This run uses the IHP SG13G2 PDK with a modified .lib file. The gates' delay, capacitance and power values were changed, so the results differ from those of the original IHP SG13G2. The other PDK files (.lef, .gds, wire RC) are unchanged.

===== config.mk =====
export PLATFORM = ihp-sg13g2
export DESIGN_NAME = bitop_sequencer_flat
export DESIGN_NICKNAME = d
export VERILOG_FILES = /design/src/rtl/bitop_sequencer_if.sv /design/src/rtl/bitop_sequencer.sv /design/src/flat_wrapper.sv
export SDC_FILE = /design/constraint.sdc
export NUM_CORES = 1
export LEC_CHECK = 0
export BUFFER_PORTS_ARGS = -buffer_cell sg13g2_buf_2
export CELL_PAD_IN_SITES_DETAIL_PLACEMENT = 1
export CELL_PAD_IN_SITES_GLOBAL_PLACEMENT = 2
export CORE_MARGIN = 25
export CORE_UTILIZATION = 39
export DETAILED_ROUTE_END_ITERATION = 8
export LIB_FILES = /design/modified/sg13g2_stdcell_typ_1p20V_25C.lib
export PLACE_DENSITY = 0.84
export SLEW_MARGIN = 15
export SYNTH_ARGS = -nofsm -noshare
export SYNTH_HDL_FRONTEND = slang
export SYNTH_SLANG_ARGS = --single-unit

===== constraint.sdc =====
create_clock -name clk -period 2.4 [get_ports clk]
set_input_delay 0 -clock clk [delete_from_list [all_inputs] [get_ports clk]]
set_output_delay 0 -clock clk [all_outputs]
set_load 0.01 [all_outputs]

===== src/rtl/bitop_sequencer_if.sv =====
// bitop_sequencer_if: request/response bus between decode, bit-op sequencer and register file
interface bitop_sequencer_if #(
  parameter int WIDTH = 8,
  parameter int AMT_W = 4
);
  logic             start_valid;
  logic             start_ready;
  logic [2:0]       op;
  logic [WIDTH-1:0] operand;
  logic [AMT_W-1:0] amount;
  logic             abort;
  logic             done_valid;
  logic             done_ready;
  logic [WIDTH-1:0] result;
  logic             err;
  logic             zero_flag;
  logic             carry_flag;
  logic             overflow_flag;
  modport master (
    output start_valid, op, operand, amount, abort, done_ready,
    input  start_ready, done_valid, result, err, zero_flag, carry_flag, overflow_flag
  );
  modport slave (
    input  start_valid, op, operand, amount, abort, done_ready,
    output start_ready, done_valid, result, err, zero_flag, carry_flag, overflow_flag
  );
endinterface


===== src/rtl/bitop_sequencer.sv =====
// bitop_sequencer: multi-cycle set/clear/shift/rotate controller owning the Z/C/V flag register
module bitop_sequencer #(
  parameter int WIDTH = 8,
  parameter int AMT_W = 4
) (
  input logic            clk,
  input logic            reset,
  bitop_sequencer_if.slave bus
);
  localparam logic [1:0] IDLE = 2'd0, RUN = 2'd1, DONE = 2'd2;
  localparam logic [2:0] OP_SET = 3'd0, OP_CLR = 3'd1, OP_SHL = 3'd2, OP_SHR = 3'd3, OP_ROL = 3'd4, OP_ROR = 3'd5;
  logic [1:0]       state_q, state_d;
  logic [2:0]       op_q, op_d;
  logic [WIDTH-1:0] res_q, res_d;
  logic [AMT_W-1:0] cnt_q, cnt_d;
  logic             v_q, v_d;
  logic             err_q, err_d;
  logic             zf_q, zf_d, cf_q, cf_d, vf_q, vf_d;
  logic             left, out_bit, ovf_step;
  logic [WIDTH-1:0] shifted, mask, imm_res;
  logic             bit_op, illegal, pos_ok, runs, imm_err;
  always_comb begin
    left     = op_q == OP_SHL || op_q == OP_ROL;
    out_bit  = left ? res_q[WIDTH-1] : res_q[0];
    shifted  = left ? {res_q[WIDTH-2:0], (op_q == OP_ROL) & out_bit}
                    : {(op_q == OP_ROR) & out_bit, res_q[WIDTH-1:1]};
    ovf_step = op_q == OP_SHL && shifted[WIDTH-1] != res_q[WIDTH-1];
  end
  always_comb begin
    bit_op  = bus.op == OP_SET || bus.op == OP_CLR;
    illegal = bus.op > OP_ROR;
    pos_ok  = 32'(bus.amount) < WIDTH;
    mask    = WIDTH'(1) << bus.amount;
    runs    = !bit_op && !illegal && bus.amount != '0;
    imm_res = (bit_op && pos_ok) ? (bus.op == OP_SET ? bus.operand | mask : bus.operand & ~mask) : bus.operand;
    imm_err = illegal || (bit_op && !pos_ok);
  end
  always_comb begin
    state_d = state_q;
    op_d    = op_q;
    res_d   = res_q;
    cnt_d   = cnt_q;
    v_d     = v_q;
    err_d   = err_q;
    zf_d    = zf_q;
    cf_d    = cf_q;
    vf_d    = vf_q;
    if (state_q == IDLE) begin
      if (bus.start_valid) begin
        op_d    = bus.op;
        res_d   = imm_res;
        err_d   = imm_err;
        cnt_d   = bus.amount;
        v_d     = 1'b0;
        state_d = runs ? RUN : DONE;
        // Single-cycle ops commit flags now; illegal ops leave them untouched
        if (!runs && !illegal) begin
          zf_d = imm_res == '0;
          cf_d = 1'b0;
          vf_d = 1'b0;
        end
      end
    end else if (state_q == RUN) begin
      if (bus.abort) begin
        state_d = IDLE;
      end else begin
        res_d = shifted;
        v_d   = v_q | ovf_step;
        cnt_d = cnt_q - AMT_W'(1);
        if (cnt_q == AMT_W'(1)) begin
          state_d = DONE;
          zf_d    = shifted == '0;
          cf_d    = out_bit;
          vf_d    = v_q | ovf_step;
        end
      end
    end else if (state_q == DONE) begin
      state_d = (bus.abort || bus.done_ready) ? IDLE : DONE;
    end else begin
      state_d = IDLE;
    end
  end
  always_ff @(posedge clk) begin
    if (reset) begin
      state_q <= IDLE;
      op_q    <= '0;
      res_q   <= '0;
      cnt_q   <= '0;
      v_q     <= 1'b0;
      err_q   <= 1'b0;
      zf_q    <= 1'b0;
      cf_q    <= 1'b0;
      vf_q    <= 1'b0;
    end else begin
      state_q <= state_d;
      op_q    <= op_d;
      res_q   <= res_d;
      cnt_q   <= cnt_d;
      v_q     <= v_d;
      err_q   <= err_d;
      zf_q    <= zf_d;
      cf_q    <= cf_d;
      vf_q    <= vf_d;
    end
  end
  assign bus.start_ready   = state_q == IDLE;
  assign bus.done_valid    = state_q == DONE;
  assign bus.result        = res_q;
  assign bus.err           = err_q;
  assign bus.zero_flag     = zf_q;
  assign bus.carry_flag    = cf_q;
  assign bus.overflow_flag = vf_q;
endmodule

===== src/flat_wrapper.sv =====
// flat-port wrapper written by rule: the top's interface ports become plain ports
module bitop_sequencer_flat 
#(
  parameter int WIDTH = 8,
  parameter int AMT_W = 4
)
  (clk, reset, bus_start_valid, bus_op, bus_operand, bus_amount, bus_abort, bus_done_ready, bus_start_ready, bus_done_valid, bus_result, bus_err, bus_zero_flag, bus_carry_flag, bus_overflow_flag);
  bitop_sequencer_if #(.WIDTH(WIDTH), .AMT_W(AMT_W)) bus_i ();
  input logic clk;
  input logic reset;
  input wire logic [$bits(bus_i.start_valid)-1:0] bus_start_valid;
  input wire logic [$bits(bus_i.op)-1:0] bus_op;
  input wire logic [$bits(bus_i.operand)-1:0] bus_operand;
  input wire logic [$bits(bus_i.amount)-1:0] bus_amount;
  input wire logic [$bits(bus_i.abort)-1:0] bus_abort;
  input wire logic [$bits(bus_i.done_ready)-1:0] bus_done_ready;
  output wire logic [$bits(bus_i.start_ready)-1:0] bus_start_ready;
  output wire logic [$bits(bus_i.done_valid)-1:0] bus_done_valid;
  output wire logic [$bits(bus_i.result)-1:0] bus_result;
  output wire logic [$bits(bus_i.err)-1:0] bus_err;
  output wire logic [$bits(bus_i.zero_flag)-1:0] bus_zero_flag;
  output wire logic [$bits(bus_i.carry_flag)-1:0] bus_carry_flag;
  output wire logic [$bits(bus_i.overflow_flag)-1:0] bus_overflow_flag;
  assign bus_i.start_valid = bus_start_valid;
  assign bus_i.op = bus_op;
  assign bus_i.operand = bus_operand;
  assign bus_i.amount = bus_amount;
  assign bus_i.abort = bus_abort;
  assign bus_i.done_ready = bus_done_ready;
  assign bus_start_ready = bus_i.start_ready;
  assign bus_done_valid = bus_i.done_valid;
  assign bus_result = bus_i.result;
  assign bus_err = bus_i.err;
  assign bus_zero_flag = bus_i.zero_flag;
  assign bus_carry_flag = bus_i.carry_flag;
  assign bus_overflow_flag = bus_i.overflow_flag;
  bitop_sequencer #(.WIDTH(WIDTH), .AMT_W(AMT_W)) u_core (.clk(clk), .reset(reset), .bus(bus_i));
endmodule

===== ihp-sg13g2_excerpts/config.mk =====
# Excerpt of ihp-sg13g2/config.mk
# A value set with ?= is a default, which the design's own settings replace.
export DONT_USE_CELLS += \
sg13g2_lgcp_1 \
sg13g2_sighold \
sg13g2_slgcp_1 \
sg13g2_dfrbp_2
export MIN_ROUTING_LAYER    ?= Metal2
export MAX_ROUTING_LAYER    ?= Metal5

===== ihp-sg13g2_excerpts/tech.lef =====
# Excerpt of ihp-sg13g2/lef/sg13g2_tech.lef
LAYER Metal1
  TYPE ROUTING ;
  DIRECTION HORIZONTAL ;
  PITCH 0.42 ;
  WIDTH 0.16 ;
END Metal1
LAYER Metal2
  TYPE ROUTING ;
  DIRECTION VERTICAL ;
  PITCH 0.48 ;
  WIDTH 0.20 ;
END Metal2
LAYER Metal3
  TYPE ROUTING ;
  DIRECTION HORIZONTAL ;
  PITCH 0.42 ;
  WIDTH 0.20 ;
END Metal3
LAYER Metal4
  TYPE ROUTING ;
  DIRECTION VERTICAL ;
  PITCH 0.48 ;
  WIDTH 0.20 ;
END Metal4
LAYER Metal5
  TYPE ROUTING ;
  DIRECTION HORIZONTAL ;
  PITCH 0.42 ;
  WIDTH 0.20 ;
END Metal5
# Excerpt of ihp-sg13g2/lef/sg13g2_stdcell.lef
SITE CoreSite
  CLASS CORE ;
  SIZE 0.48 BY 3.78 ;
END CoreSite

===== ihp-sg13g2_excerpts/setRC.tcl =====
# Excerpt of ihp-sg13g2/setRC.tcl
# kohm/um and pF/um, for estimates until the routed wires are extracted.
set_layer_rc -layer Metal2 -resistance 2.53519E-03 -capacitance 1.69121E-04
set_layer_rc -layer Metal3 -resistance 1.54329E-03 -capacitance 1.82832E-04
set_layer_rc -layer Metal4 -resistance 6.31424E-04 -capacitance 1.66454E-04
set_layer_rc -layer Metal5 -resistance 6.84051E-04 -capacitance 8.57431E-05
set_wire_rc -signal -resistance 2.07259E-03 -capacitance 1.73072E-04
set_wire_rc -clock -resistance 2.48603E-03 -capacitance 1.44812E-04

===== ihp-sg13g2_excerpts/modified/cells.lib =====
/* modified .lib: these are not the original PDK's values */
/* An excerpt, not the whole library; the values are the modified ones that the flow read. It holds,
   for a selection of cell families, the type with the most total area after synthesis of run 1. It
   also covers part of the worst setup path after synthesis of run 1. Delay tables are given for
   some arcs of that path, cut to the rows and columns near its slews and loads. Where several
   tables fit an arc's edges, the slowest sets its delay; tables that set no delay on this path are
   left out. Further tables are examples, with their first few index points only. Other cells,
   attributes and tables are omitted. */
/* /design/modified/sg13g2_stdcell_typ_1p20V_25C.lib (modified) */
library (sg13g2_stdcell_typ_1p20V_25C) {
  delay_model : table_lookup;
  capacitive_load_unit (1,pf);
  leakage_power_unit : "1pW";
  time_unit : "1ns";
  voltage_unit : "1V";
  nom_voltage : 1.2;
  power_lut_template (POWER_7x7ds1) {
    variable_1 : input_transition_time;
    variable_2 : total_output_net_capacitance;
  }
  lu_table_template (TIMING_DELAY_7x7ds1) {
    variable_1 : input_net_transition;
    variable_2 : total_output_net_capacitance;
  }
  power_lut_template (passive_POWER_7x1ds1) {
    variable_1 : input_transition_time;
  }
  cell (sg13g2_a21oi_1) {
    area : 9.072;
    cell_leakage_power : 154.544;
    pin (Y) {
      direction : "output";
      function : "!((A1*A2)+B1)";
      max_capacitance : 0.3;
    }
    pin (A1) {
      direction : "input";
      capacitance : 0.00304406;
    }
    pin (A2) {
      direction : "input";
      capacitance : 0.00307998;
    }
    pin (B1) {
      direction : "input";
      capacitance : 0.00290707;
    }
  }
  cell (sg13g2_a22oi_1) {
    area : 10.8486;
    pin (Y) {
      direction : "output";
      function : "!((A1*A2)+(B1*B2))";
      max_capacitance : 0.3;
      timing () {
        related_pin : "B2";
        timing_sense : negative_unate;
        timing_type : combinational;
        when : "(A1 * !A2)";
        cell_fall (TIMING_DELAY_7x7ds1) {
          index_1 ("0.0186, 0.0966, 0.174");
          index_2 ("0.001, 0.0234");
          values ( \
            "0.0204156, 0.0758197", \
            "0.0353117, 0.100547", \
            "0.0437655, 0.121851" \
          );
        }
      }
    }
    pin (A1) {
      direction : "input";
      capacitance : 0.00313465;
    }
    pin (A2) {
      direction : "input";
      capacitance : 0.00312665;
    }
    pin (B1) {
      direction : "input";
      capacitance : 0.00306825;
    }
    pin (B2) {
      direction : "input";
      capacitance : 0.00304554;
    }
  }
  cell (sg13g2_and2_1) {
    area : 9.072;
    cell_leakage_power : 172.013;
    pin (X) {
      direction : "output";
      function : "(A*B)";
      max_capacitance : 0.3;
      timing () {
        related_pin : "B";
        timing_sense : positive_unate;
        timing_type : combinational;
        cell_fall (TIMING_DELAY_7x7ds1) {
          index_1 ("0.0186, 0.0966");
          index_2 ("0.001, 0.0234");
          values ( \
            "0.0344091, 0.0660604", \
            "0.0545249, 0.0868095" \
          );
        }
      }
    }
    pin (A) {
      direction : "input";
      capacitance : 0.0029748;
    }
    pin (B) {
      direction : "input";
      capacitance : 0.00296726;
    }
  }
  cell (sg13g2_buf_16) {
    area : 45.36;
    cell_leakage_power : 3518.89;
    pin (X) {
      direction : "output";
      function : "A";
      max_capacitance : 4.8;
      timing () {
        related_pin : "A";
        timing_sense : positive_unate;
        timing_type : combinational;
        cell_rise (TIMING_DELAY_7x7ds1) {
          index_1 ("0.0186, 0.0966");
          index_2 ("0.001, 0.3744, 0.624");
          values ( \
            "0.0542905, 0.126044, 0.168783", \
            "0.0908017, 0.163713, 0.206362" \
          );
        }
      }
    }
    pin (A) {
      direction : "input";
      capacitance : 0.0185844;
    }
  }
  cell (sg13g2_dfrbpq_1) {
    area : 48.9888;
    cell_leakage_power : 893.403;
    pin (Q) {
      direction : "output";
      function : "IQ";
      max_capacitance : 0.3;
      timing () {
        related_pin : "CLK";
        timing_sense : non_unate;
        timing_type : rising_edge;
        cell_fall (TIMING_DELAY_7x7ds1) {
          index_1 ("0.0186, 0.0966");
          index_2 ("0.001, 0.0234");
          values ( \
            "0.155828, 0.211209", \
            "0.193813, 0.249322" \
          );
        }
      }
    }
    pin (CLK) {
      direction : "input";
      capacitance : 0.00285277;
      internal_power () {
        rise_power (passive_POWER_7x1ds1) {
          index_1 ("0.0186, 0.0966");
          values ( \
            "0.0058548, 0.00565007" \
          );
        }
      }
    }
    pin (D) {
      direction : "input";
      capacitance : 0.00146221;
    }
    pin (RESET_B) {
      direction : "input";
      capacitance : 0.00523926;
    }
    ff (IQ,IQN) {
      clear : "RESET_B'";
      clocked_on : "CLK";
      next_state : "D";
    }
  }
  cell (sg13g2_inv_1) {
    area : 5.4432;
    cell_leakage_power : 161.918;
    pin (Y) {
      direction : "output";
      function : "!(A)";
      max_capacitance : 0.3;
      timing () {
        related_pin : "A";
        timing_sense : negative_unate;
        timing_type : combinational;
        cell_rise (TIMING_DELAY_7x7ds1) {
          index_1 ("0.0186, 0.0966");
          index_2 ("0.001, 0.0234");
          values ( \
            "0.0156292, 0.0645216", \
            "0.0302734, 0.096808" \
          );
        }
      }
    }
    pin (A) {
      direction : "input";
      capacitance : 0.00255203;
    }
  }
  cell (sg13g2_mux2_1) {
    area : 18.144;
    cell_leakage_power : 305.46;
    pin (X) {
      direction : "output";
      function : "(!S*A0)+(S*A1)";
      max_capacitance : 0.3;
      timing () {
        related_pin : "S";
        timing_sense : negative_unate;
        timing_type : combinational;
        when : "(A0 * !A1)";
        cell_fall (TIMING_DELAY_7x7ds1) {
          index_1 ("0.0966, 0.174");
          index_2 ("0.001, 0.0234");
          values ( \
            "0.108355, 0.149938", \
            "0.121758, 0.163266" \
          );
        }
      }
      internal_power () {
        related_pin : "S";
        rise_power (POWER_7x7ds1) {
          index_1 ("0.0186, 0.0966");
          index_2 ("0.001, 0.0234");
          values ( \
            "0.00544606, 0.00567442", \
            "0.00539126, 0.00560804" \
          );
        }
      }
    }
    pin (A0) {
      direction : "input";
      capacitance : 0.00367033;
    }
    pin (A1) {
      direction : "input";
      capacitance : 0.00380769;
    }
    pin (S) {
      direction : "input";
      capacitance : 0.00666641;
    }
  }
  cell (sg13g2_nand2_1) {
    area : 7.2576;
    cell_leakage_power : 149.492;
    pin (Y) {
      direction : "output";
      function : "!(A*B)";
      max_capacitance : 0.3;
      timing () {
        related_pin : "A";
        timing_sense : negative_unate;
        timing_type : combinational;
        cell_rise (TIMING_DELAY_7x7ds1) {
          index_1 ("0.0186, 0.0966, 0.174");
          index_2 ("0.001, 0.0234, 0.039");
          values ( \
            "0.0127221, 0.0486418, 0.0728538", \
            "0.0244751, 0.0725273, 0.097603", \
            "0.0303404, 0.0914525, 0.119523" \
          );
        }
      }
      internal_power () {
        related_pin : "B";
        rise_power (POWER_7x7ds1) {
          index_1 ("0.0186, 0.0966");
          index_2 ("0.001, 0.0234");
          values ( \
            "0.00109335, 0.00117604", \
            "0.00100784, 0.00109974" \
          );
        }
      }
    }
    pin (A) {
      direction : "input";
      capacitance : 0.00366513;
    }
    pin (B) {
      direction : "input";
      capacitance : 0.00378221;
    }
  }
  cell (sg13g2_nor2_1) {
    area : 7.2576;
    cell_leakage_power : 147.604;
    pin (Y) {
      direction : "output";
      function : "!(A+B)";
      max_capacitance : 0.3;
      timing () {
        related_pin : "B";
        timing_sense : negative_unate;
        timing_type : combinational;
        cell_rise (TIMING_DELAY_7x7ds1) {
          index_1 ("0.0186, 0.0966, 0.174");
          index_2 ("0.001, 0.0234, 0.039");
          values ( \
            "0.0294183, 0.139344, 0.214121", \
            "0.0484042, 0.168646, 0.243506", \
            "0.0586596, 0.196253, 0.272181" \
          );
        }
      }
    }
    pin (A) {
      direction : "input";
      capacitance : 0.00319271;
    }
    pin (B) {
      direction : "input";
      capacitance : 0.00306501;
    }
  }
  cell (sg13g2_o21ai_1) {
    area : 9.072;
    cell_leakage_power : 254.546;
    pin (Y) {
      direction : "output";
      function : "!((A1+A2)*B1)";
      max_capacitance : 0.3;
      timing () {
        related_pin : "A1";
        timing_sense : negative_unate;
        timing_type : combinational;
        cell_rise (TIMING_DELAY_7x7ds1) {
          index_1 ("0.0186, 0.0966");
          index_2 ("0.001, 0.0234");
          values ( \
            "0.0568153, 0.190083", \
            "0.0810461, 0.217627" \
          );
        }
      }
    }
    pin (A1) {
      direction : "input";
      capacitance : 0.00310183;
    }
    pin (A2) {
      direction : "input";
      capacitance : 0.00307335;
    }
    pin (B1) {
      direction : "input";
      capacitance : 0.00295286;
    }
  }
  cell (sg13g2_or2_1) {
    area : 9.072;
    pin (X) {
      direction : "output";
      function : "(A+B)";
      max_capacitance : 0.3;
      timing () {
        related_pin : "B";
        timing_sense : positive_unate;
        timing_type : combinational;
        cell_fall (TIMING_DELAY_7x7ds1) {
          index_1 ("0.0186, 0.0966");
          index_2 ("0.001, 0.0234");
          values ( \
            "0.0576309, 0.101033", \
            "0.0790446, 0.123026" \
          );
        }
      }
    }
    pin (A) {
      direction : "input";
      capacitance : 0.00298719;
    }
    pin (B) {
      direction : "input";
      capacitance : 0.00277952;
    }
  }
  cell (sg13g2_or4_1) {
    area : 14.5152;
    cell_leakage_power : 317.719;
    pin (X) {
      direction : "output";
      function : "(A+B+C+D)";
      max_capacitance : 0.3;
    }
    pin (A) {
      direction : "input";
      capacitance : 0.0031313;
    }
    pin (B) {
      direction : "input";
      capacitance : 0.00302155;
    }
    pin (C) {
      direction : "input";
      capacitance : 0.00298191;
    }
    pin (D) {
      direction : "input";
      capacitance : 0.00288257;
    }
  }
  cell (sg13g2_tiehi) {
    area : 7.2576;
    cell_leakage_power : 119.036;
    pin (L_HI) {
      direction : "output";
      function : "1";
    }
  }
  cell (sg13g2_xnor2_1) {
    area : 14.5152;
    cell_leakage_power : 442.121;
    pin (Y) {
      direction : "output";
      function : "!(A^B)";
      max_capacitance : 0.3;
      timing () {
        related_pin : "A";
        timing_sense : non_unate;
        timing_type : combinational;
        cell_rise (TIMING_DELAY_7x7ds1) {
          index_1 ("0.0186, 0.0966, 0.174");
          index_2 ("0.001, 0.0234, 0.039");
          values ( \
            "0.028286, 0.0969358, 0.1437", \
            "0.0426077, 0.113663, 0.160617", \
            "0.0515045, 0.128111, 0.17547" \
          );
        }
      }
    }
    pin (A) {
      direction : "input";
      capacitance : 0.00764563;
    }
    pin (B) {
      direction : "input";
      capacitance : 0.0069201;
    }
  }
}

# results with the modified .lib
Use of the excerpt's cells after synthesis of run 1:

Cells by type
* dfrbpq_1: number 22, area of all instances 1077.8 um^2
* mux2_1: number 23, area of all instances 417.3 um^2
* nand2_1: number 30, area of all instances 217.7 um^2
* a21oi_1: number 18, area of all instances 163.3 um^2
* o21ai_1: number 13, area of all instances 117.9 um^2
* nor2_1: number 14, area of all instances 101.6 um^2
* a22oi_1: number 6, area of all instances 65.1 um^2
* and2_1: number 5, area of all instances 45.4 um^2
* buf_16: number 1, area of all instances 45.4 um^2
* inv_1: number 8, area of all instances 43.5 um^2
* or4_1: number 2, area of all instances 29.0 um^2
* or2_1: number 3, area of all instances 27.2 um^2
* xnor2_1: number 1, area of all instances 14.5 um^2
* tiehi: number 1, area of all instances 7.3 um^2
* types not in the excerpt (18): number 57, area of all instances 611.5 um^2
* all cells: number 204, area of all instances 2984.5 um^2

Worst setup path after synthesis of run 1, arc by arc:

Ideal clock, no wire load.

* path type: reg-to-reg
* clock arrival at the launching flip-flop: 0.0000 ns

Arcs
* dfrbpq_1: arc CLK->Q, edge in and out rise->fall, input transition 0.0000 ns, load 0.0227 pF, cell delay 0.2004 ns, arrival at the output 0.2004 ns
* or2_1: arc B->X, edge in and out fall->fall, input transition 0.0775 ns, load 0.0117 pF, cell delay 0.0948 ns, arrival at the output 0.2952 ns
* inv_1: arc A->Y, edge in and out fall->rise, input transition 0.0361 ns, load 0.0228 pF, cell delay 0.0704 ns, arrival at the output 0.3656 ns
* and2_1: arc A->X, edge in and out rise->rise, input transition 0.0766 ns, load 0.0031 pF, cell delay 0.0542 ns, arrival at the output 0.4198 ns
* a22oi_1: arc B2->Y, edge in and out rise->fall, input transition 0.0161 ns, load 0.0059 pF, cell delay 0.0320 ns, arrival at the output 0.4518 ns
* nor2_1: arc B->Y, edge in and out fall->rise, input transition 0.0427 ns, load 0.0169 pF, cell delay 0.1156 ns, arrival at the output 0.5674 ns
* mux2_1: arc S->X, edge in and out rise->fall, input transition 0.1303 ns, load 0.0029 pF, cell delay 0.1177 ns, arrival at the output 0.6851 ns
* and2_1: arc B->X, edge in and out fall->fall, input transition 0.0224 ns, load 0.0015 pF, cell delay 0.0360 ns, arrival at the output 0.7212 ns

* arrival time: 0.7212 ns
* data required time: 2.2849 ns
* path slack: 1.5638 ns

# results with the modified .lib
==> metrics.cfg, run 1 <==
[power]
p_per_area_mw_per_mm2=175
leakage_nw=436
ir_drop_mv=0.653
finalPower_uw=631

[timing]
fin_setup_tns_ps=0
slew_violations=0
period_share_pct=57.6
slew_headroom_pct=81.4
fmax_ghz=0.724
finClkSkew_ps=7.85
setup_violations=0
report.final.hold_viol_count=0
finalCriticalPeriod_ps=1380
worstMarginPinSlew_ps=467
drv_fanout=0
rsz0062_at_grt=false

[worst_setup_path]
r2r_start=u_core.state_q[1]
end_kind=flip-flop
crit_fanout=8
r2r_slack_ps=1020
start_kind=flip-flop
path_class=flip-flop to flip-flop
worst_r2r_path_depth=7
crit_start=u_core.state_q[1]
crit_end=u_core.op_q[0]
reg2reg_to=u_core.op_q[0]
crit_arrival_ps=1450
required_ps=2470

[final_layout]
finish.net_count=293
area_delta_synth_final_pct=20.5
design_area_mm2=0.00360
diodes=0
drive_gt1_share_pct=16.8

[cts]
clk_latency_ps=190
clockBufferDepth=2
htreeDepth=2
cts_resized=0
cts.sinks=22
numCtsBuffers=5
root_buffer=buf_4
clk_pin_slew_ps=50
postCtsHoldBufs=6
tritoncts=built
postCtsSetupBuffers=0

[synthesis]
yosys_most_used_dff=dfrbpq_1
synth-xor-area-share_pct=0.973
ys_types=32
ys_warn_count=1
seq_area_frac_synth_pct=36.1
synth_most_common_cell=nand2_1
synth_top_area_share_pct=36.1
synth_compound_area_share_pct=15.4
synth_commonest_cells=nand2_1, mux2_1, dfrbpq_1
synth_comb_area_leader=simple AND/OR/NAND/NOR gates
avgSynthCellArea_um2=14.6
postSynthCellCount=204
synthSimpleGateAreaFrac_pct=27.5
synth_largest_area_cell=dfrbpq_1
synth_seq_cells=22
synthMuxAreaShare_pct=14.7
syn_area_mm2=0.00298
synthTopCellsByArea=dfrbpq_1, mux2_1, nand2_1, a21oi_1, o21ai_1

[placed_design]
place_congestion=0.519
dpl.hpwl_um=5590
place_area_mm2=0.00341
io_buffer_count=33

[floorplanning]
core_mm2=0.00722
tapcell.inserted=0
rows=22
start_util_pct=41.3
dieHeight_um=137
io_pins=34
die-area_mm2=0.0189
die_x_um=137

[status]
status=completed

[detailed_routing]
drtPass1Iterations=4
vias=1573
post-route-drc-count=0
viasPerCell=5.76
ant_nets=0
wire_per_inst_um=25.5
drtIter0Drc=112
routed_wl_um=6970

[global_route]
antenna_found_initial=0
grt_max_degree=9
grt_use_total_pct=5.00
grt_pass1_vias=1720
grt_remaining_overflow=0
grt_pass1_wl_um=11100

[job]
max_cap_viol_count=0

[hold_path]
hp-class=primary input to flip-flop

[state kept, by name (all words and copies together) (netlist names)]
signal and count:
u_core.bus.overflow_flag 1, u_core.bus.result 8, u_core.bus.zero_flag 1, u_core.state_q 2
u_core.cnt_q 4, u_core.bus.carry_flag 1, u_core.bus.err 1, u_core.op_q 3
u_core.v_q 1
[per-stage QoR]
| step | setup WS (ps) | instances | utilization, % | hold WS [ps] |
|---|---|---|---|---|
| 6_report | 1020 | 273 | 49.8 | 14.5 |
| 5_1_grt | 859 | 273 | 49.8 | 10.5 |
| 4_1_cts | 1010 | 273 | 49.8 | 7.22 |
| 3_5_place_dp | 1310 | 260 | 47.2 | 127 |
| 3_3_place_gp | 1340 | 260 | 47.2 | 131 |
| 2_1_floorplan | 1560 | 225 | - | 75.2 |
[worst min path at each step]
stage                         from               endpoint  slack [ps]  depth (start not counted)
detailed placement           reset  u_core.bus.carry_flag         130                          2
finish              bus_done_ready      u_core.state_q[1]          10                          5
global placement             reset  u_core.bus.carry_flag         130                          2
CTS                 bus_done_ready      u_core.state_q[1]           7                          5
floorplan                bus_op[0]         u_core.op_q[0]          80                          2
global route        bus_done_ready      u_core.state_q[1]          10                          5
[area by class of cell]
type / count / area [um^2]
clock buffer: 7 / 90.7
multi-input combinational: 164 / 1750
inverter: 9 / 50.8
sequential: 22 / 1080
fill: 533 / 3630
tie: 22 / 160
timing repair buffer: 49 / 470
[critical path: stages (launching register included)]
cell,delay [ps]
dfrbpq_1,240
or2_1,140
inv_1,70
buf_1,170
buf_1,180
nand3_1,60
dlygate4sd3_1,370
a21oi_1,40
[logic make-up after synthesis]
logic type             after synthesis
AND/OR/NAND/NOR                     93
AO/OA/AOI/OAI                       45
multiplexers                        24
flip-flops                          22
buffers and inverters               17
XOR/XNOR                             2
other                                1
[report_power, final]
part,internal (mW),switching (mW)
registers,0.283,0.0277
clock network,0.0510,0.0847
logic,0.0642,0.120
[layout by cell type, fill, tap and decap left out]
cell           netlist  routed
a21o_1               2       2
a21oi_1             18      18
a21oi_2              1       1
a221oi_1             5       5
a22oi_1              6       6
and2_1               5       5
buf_1                4      10
buf_2                3      35
buf_4                0       5
dfrbpq_1            22      22
dlygate4sd3_1        0       6
inv_1                8       8
inv_2                1       1
mux2_1              23      23
mux2_2               1       1
nand2_1             30      30
nand2b_1            10      10
nand3_1              9       9
nand3b_1             2       2
nand4_1              5       5
nor2_1              14      14
nor2b_1              5       5
nor3_1               3       3
nor3_2               1       1
nor4_1               2       2
nor4_2               1       1
o21ai_1             13      13
or2_1                3       3
or4_1                2       2
or4_2                1       1
tiehi                1      22
xnor2_1              1       1
xor2_1               1       1
[metal layers]
| metal | GRT usage [%] | wire length (um) | up-vias |
|---|---|---|---|
| Metal1 | - | - | 858 |
| Metal2 | 12.6 | 3770 | 690 |
| Metal3 | 7.95 | 3070 | 25 |
| Metal4 | 0 | 134 | 0 |
| Metal5 | 0 | 0 | - |
Note: power is estimated with default switching activity, not from simulation.
==> inputs of run 2 (changes only) <==
- CORE_UTILIZATION: 39 -> 32
- PLACE_DENSITY: 0.84 -> 0.74
- clock period: 2.4 -> 1.1 ns (I/O delays scaled with it)
# results with the modified .lib
==> run 2 against run 1 <==
Total power is 120% higher. Via count is 1.8% higher. Clock power is 120% higher. Non-clock buffer count is 3 higher. Final area is 0.40% higher. Combinational power is 120% higher. Critical path type is now primary input to flip-flop. Highest routed layer unchanged.
==> metrics.cfg, run 2 (synthesis results as in run 1) <==
[cts]
tritoncts=built
cts.sinks=22  ; unchanged
clockBufferDepth=2  ; unchanged
clk_latency_ps=190  ; about the same
clk_pin_slew_ps=40  ; about the same
root_buffer=buf_4
htreeDepth=2  ; unchanged
postCtsSetupBuffers=0  ; unchanged
numCtsBuffers=5  ; unchanged

[floorplanning]
rows=25  ; +14%
die-area_mm2=0.0215  ; +14%
die_x_um=147  ; +6.6%
tapcell.inserted=0  ; unchanged
core_mm2=0.00907  ; +26%
io_pins=34  ; unchanged
dieHeight_um=147  ; +6.6%
start_util_pct=32.9  ; -8.4 points

[global_route]
grt_remaining_overflow=0  ; unchanged
grt_use_total_pct=4.68  ; -0.32 points
grt_max_degree=9  ; unchanged
grt_pass1_wl_um=11400  ; +3.4%
grt_pass1_vias=1728  ; +0.47%
antenna_found_initial=0  ; unchanged

[final_layout]
final-instance-count-excl-fill=276  ; +1.1%
layout_common_cells=buf_2, nand2_1, mux2_1
drive_gt1_share_pct=17.0  ; +0.18 points
mostFrequentLayoutCell=buf_2
design_area_mm2=0.00361  ; +0.40%
largest_reg_flops=8  ; unchanged
finish.net_count=296  ; +1.0%
diodes=0  ; unchanged
area_delta_synth_final_pct=21.0

[worst_setup_path]
required_ps=1170  ; -1300 ps
path_class=primary input to flip-flop
path_delay_family=simple AND/OR/NAND/NOR gates
critPathMaxStageDelay_ps=360  ; about the same
end_kind=flip-flop
crit_fanout=6  ; -2
cpMaxStageDelayCell=dlygate4sd3_1
crit_arrival_ps=1100  ; -350 ps
cp_num_buf_inv=2  ; -2
start_kind=primary input
crit_path_cell_trace=dlygate4sd3_1 -> buf_2 -> nor3_2 -> nand4_1 -> nand2_1 -> nand3_1 -> or4_1 -> a21oi_2

[power]
swShare_pct=36.9  ; +0.10 points
finalPower_mw=1.38  ; +120%
leakage_nw=665  ; +53%
power.switching_uw=509  ; +120%
p_per_area_mw_per_mm2=382  ; +120%
p_int_uw=870  ; +120%
combPwrFrac_pct=29.6  ; +0.4 points
ir_drop_mv=2.02  ; +210%
seq_power_share_pct=48.8  ; -0.4 points
clkPwrFrac_pct=21.5  ; about the same

[detailed_routing]
wire_per_inst_um=26.0  ; +2.0%
drtPass1Iterations=4  ; unchanged
drtIter0Drc=89  ; -21%
routed_wl_um=7190  ; +3.1%
viasPerCell=5.80  ; +0.74%
ant_nets=0  ; unchanged
post-route-drc-count=0  ; unchanged
vias=1602  ; +1.8%

[timing]
report.final.hold_viol_count=0  ; unchanged
slew_violations=0  ; unchanged
rsz0062_at_grt=false
finalCriticalPeriod_ps=1030
slew_headroom_pct=90.3  ; +8.9 points
fmax_ghz=0.971
worstMarginPinSlew_ps=244  ; -223 ps
finClkSkew_ps=5.48  ; -2.37 ps
drv_fanout=0  ; unchanged
fin_setup_tns_ps=0  ; unchanged
period_share_pct=93.6
setup_violations=0  ; unchanged

[placed_design]
io_buffer_count=33  ; unchanged
place_area_mm2=0.00344  ; +0.91%
dpl.hpwl_um=5780  ; +3.4%
place_congestion=0.496  ; -4.4%
dp_cells=264  ; +1.5%

[hold_path]
hp-class=primary input to flip-flop

[job]
max_cap_viol_count=0  ; unchanged

[status]
status=completed

run 2: cell types whose count changed in the layout (fill, tap and decap cells not counted), sizes merged:
cell / previous run / this run
buf: 50 / 54
dlygate4sd3: 6 / 5
run 2: what timing repair did:
action	CTS	global route
hold buffers	5	0
gates resized for setup	0	0
endpoints found under the hold margin	5	0
run 2: final timing paths:
kind / slack, ps / cells after the start / from / endpoint
worst max-delay path: 70 / 8 / bus_op[2] / u_core.bus.zero_flag
worst min-delay path: 10 / 5 / bus_done_ready / u_core.state_q[1]
worst max register to register: 170 / 6 / u_core.cnt_q[0] / u_core.bus.overflow_flag
worst min register to register: 280 / 2 / u_core.bus.err / u_core.bus.err
run 2: power groups by stage:
stage	combinational [mW]	clock [mW]	sequential (mW)
4_1_cts	0.414	0.314	0.674
2_1_floorplan	0.265	0	0.674
6_report	0.408	0.297	0.674
5_1_grt	0.467	0.342	0.683
3_5_place_dp	0.406	0	0.682
3_3_place_gp	0.405	0	0.680
run 2: layer usage:
layer / GRT usage (%) / routed length, um / vias up
Metal2: 11.8 / 3820 / 719
Metal3: 7.42 / 3290 / 17
Metal1: - / - / 866
Metal4: 0 / 82 / 0
Metal5: 0 / 0 / -
run 2: area by class of cell:
class,instances,area [um^2]
sequential,22,1080
clock buffer,7,90.7
multi-input combinational,164,1750
fill,684,5460
tie,22,160
timing repair buffer,52,484
inverter,9,50.8
run 2: worst min-delay path, cell delays in order:
cell and delay [ps]:
buf_2 50, nor2_1 20, nand2_1 20, a221oi_1 40, and2_1 40
run 2: stage by stage:
step | setup WS (ps) | hold WS [ps] | utilization [%]
final | 70.4 | 10.1 | 39.8
after global routing | 4.35 | 8.28 | 39.8
after CTS | 85.7 | 6.76 | 39.8
after detailed placement | 174 | 157 | 37.9
after global placement | 202 | 151 | 37.9
after floorplan | 264 | 75.2 | -
==> inputs of run 3 (changes only) <==
- CORE_UTILIZATION: 32 -> 26
- PLACE_DENSITY: 0.74 -> 0.61
# results with the modified .lib
==> run 3 against run 2 <==
Count of clock-buffer cells in the layout is the same. Maximum frequency increased by 2.6%. Final area grew 0.50%. Hold slack improved by 7.9 ps. Clock power increased by 8.1%. Core utilization down 6.4 points. Die area increased by 15%. Sequential cell count is the same. Total power increased by 2.1%. Cell count is 0.36% higher. Worst setup slack improved by 26 ps. Via count rose by 0.31%. Largest cell class unchanged.
==> metrics.cfg, run 3 (synthesis results as in run 1) <==
[cts]
clk_latency_ps=200  ; about the same
htreeDepth=2  ; unchanged
clk_pin_slew_ps=40  ; about the same
tritoncts=built
cts.sinks=22  ; unchanged
postCtsSetupBuffers=0  ; unchanged
root_buffer=buf_4
numCtsBuffers=5  ; unchanged
clockBufferDepth=2  ; unchanged
cts_resized=0  ; unchanged

[floorplanning]
io_pins=34  ; unchanged
dieHeight_um=157  ; +7.2%
tapcell.inserted=0  ; unchanged
core_mm2=0.0109  ; +20%
die-area_mm2=0.0247  ; +15%
die_x_um=157  ; +7.2%
rows=27  ; +8.0%
start_util_pct=27.4  ; -5.5 points

[timing]
finClkSkew_ps=8.77  ; +3.29 ps
slew_violations=0  ; unchanged
fmax_ghz=0.996  ; +2.6%
setup_violations=0  ; unchanged
timing.final.ws_setup_ps=96.1  ; +25.7 ps
drv_fanout=0  ; unchanged
rsz0062_at_grt=false
slew_headroom_pct=90.1  ; -0.18 points
finalCriticalPeriod_ps=1000  ; -25.7 ps
worstMarginPinSlew_ps=248  ; +4.62 ps
report.final.hold_viol_count=0  ; unchanged
fin_setup_tns_ps=0  ; unchanged
period_share_pct=91.3  ; -2.3 points

[detailed_routing]
post-route-drc-count=0  ; unchanged
metal3WireLength_um=3560  ; +8.4%
metal2_length_um=4010  ; +5.0%
ant_nets=0  ; unchanged
routed_wl_um=7600  ; +5.7%
vias=1607  ; +0.31%
viasPerCell=5.80  ; about the same
wire_per_inst_um=27.4  ; +5.3%
drtIter0Drc=87  ; -2.2%
drtPass1Iterations=4  ; unchanged
metal4_length_um=28  ; -66%

[global_route]
grt_max_degree=9  ; unchanged
grt_remaining_overflow=0  ; unchanged
antenna_found_initial=0  ; unchanged
grt_pass1_vias=1792  ; +3.7%
grt_use_total_pct=4.45  ; -0.24 points
grt_pass1_wl_um=12100  ; +5.5%

[placed_design]
dp_cells=264  ; unchanged
place_ws_ps=133  ; -40.8 ps
place_congestion=0.520  ; +4.8%
io_buffer_count=33  ; unchanged
place_area_mm2=0.00344  ; about the same
dpl.hpwl_um=6030  ; +4.4%

[final_layout]
final-instance-count-excl-fill=277  ; +0.36%
diodes=0  ; unchanged
nFillCells=824  ; +20%
mostFrequentLayoutCell=buf_2
drive_gt1_share_pct=17.3  ; +0.30 points
design_area_mm2=0.00363  ; +0.50%
area_delta_synth_final_pct=21.6
largest_reg_flops=8  ; unchanged
layout_common_cells=buf_2, nand2_1, mux2_1
finish.net_count=297  ; +0.34%

[worst_setup_path]
start_kind=primary input
crit_fanout=6  ; unchanged
cpMaxStageDelayCell=dlygate4sd3_1
crit_path_cell_trace=dlygate4sd3_1 -> buf_2 -> nor3_2 -> nand4_1 -> nand2_1 -> nand3_1 -> or4_1 -> a21oi_2
required_ps=1170  ; about the same
critPathMaxStageDelay_ps=350  ; about the same
crit_arrival_ps=1080  ; -20 ps
path_class=primary input to flip-flop
cp_num_buf_inv=2  ; unchanged
path_delay_family=simple AND/OR/NAND/NOR gates
end_kind=flip-flop

[power]
leakage_nw=898  ; +35%
ir_drop_mv=3.32  ; +65%
finalPower_mw=1.41  ; +2.1%
p_per_area_mw_per_mm2=388  ; +1.6%

[status]
status=completed

[job]
max_cap_viol_count=0  ; unchanged

[hold_path]
hp-class=primary input to flip-flop

run 3: cell types whose count changed in the layout (fill, tap and decap cells not counted):
cell | before | now
buf_1 | 13 | 12
buf_2 | 36 | 37
dlygate4sd3_1 | 5 | 6
run 3: path summary, 6_finish.rpt:
kind,start,to,slack [ps],cells after the start
max,bus_op[1],u_core.bus.zero_flag,100,8
min,bus_amount[3],u_core.bus.err,20,3
max reg2reg,u_core.cnt_q[0],u_core.bus.overflow_flag,120,6
min reg2reg,u_core.bus.err,u_core.bus.err,280,2
run 3: metal layers:
| metal | vias up | share of wire [%] | global-route usage [%] |
|---|---|---|---|
| Metal1 | 866 | - | - |
| Metal2 | 737 | 53 | 10.7 |
| Metal3 | 4 | 47 | 7.41 |
| Metal4 | 0 | 0.37 | 0 |
| Metal5 | - | 0 | 0 |
run 3: final cells by class:
cell class,count,area (um^2),share of cell area (%)
clock buffers,7,90.7,2.50
inverters,9,50.8,1.40
multi-input cells,164,1750,48.1
flip-flops and latches,22,1080,29.7
tie cells,22,160,4.40
repair buffers,53,503,13.9
run 3: metrics by stage:
stage	hold slack [ps]	util, %
2_1_floorplan	75.2	-
3_3_place_gp	167	31.6
3_5_place_dp	167	31.6
4_1_cts	8.25	33.4
5_1_grt	13.0	33.4
6_report	18.0	33.4
run 3: tightest hold or removal path, cell delays in order:
cell and delay, ps:
buf_2 100, a21oi_1 50, a221oi_1 30
run 3: where the power goes:
| part | switching, mW | internal, mW | total [mW] |
|---|---|---|---|
| clock | 0.208 | 0.112 | 0.321 |
| combinational | 0.273 | 0.143 | 0.416 |
| sequential | 0.0546 | 0.617 | 0.671 |
run 3: timing repair:
action / CTS / global route
hold endpoints to repair: 7 / 0
setup endpoints to repair: 0 / 1
hold buffers: 6 / 0
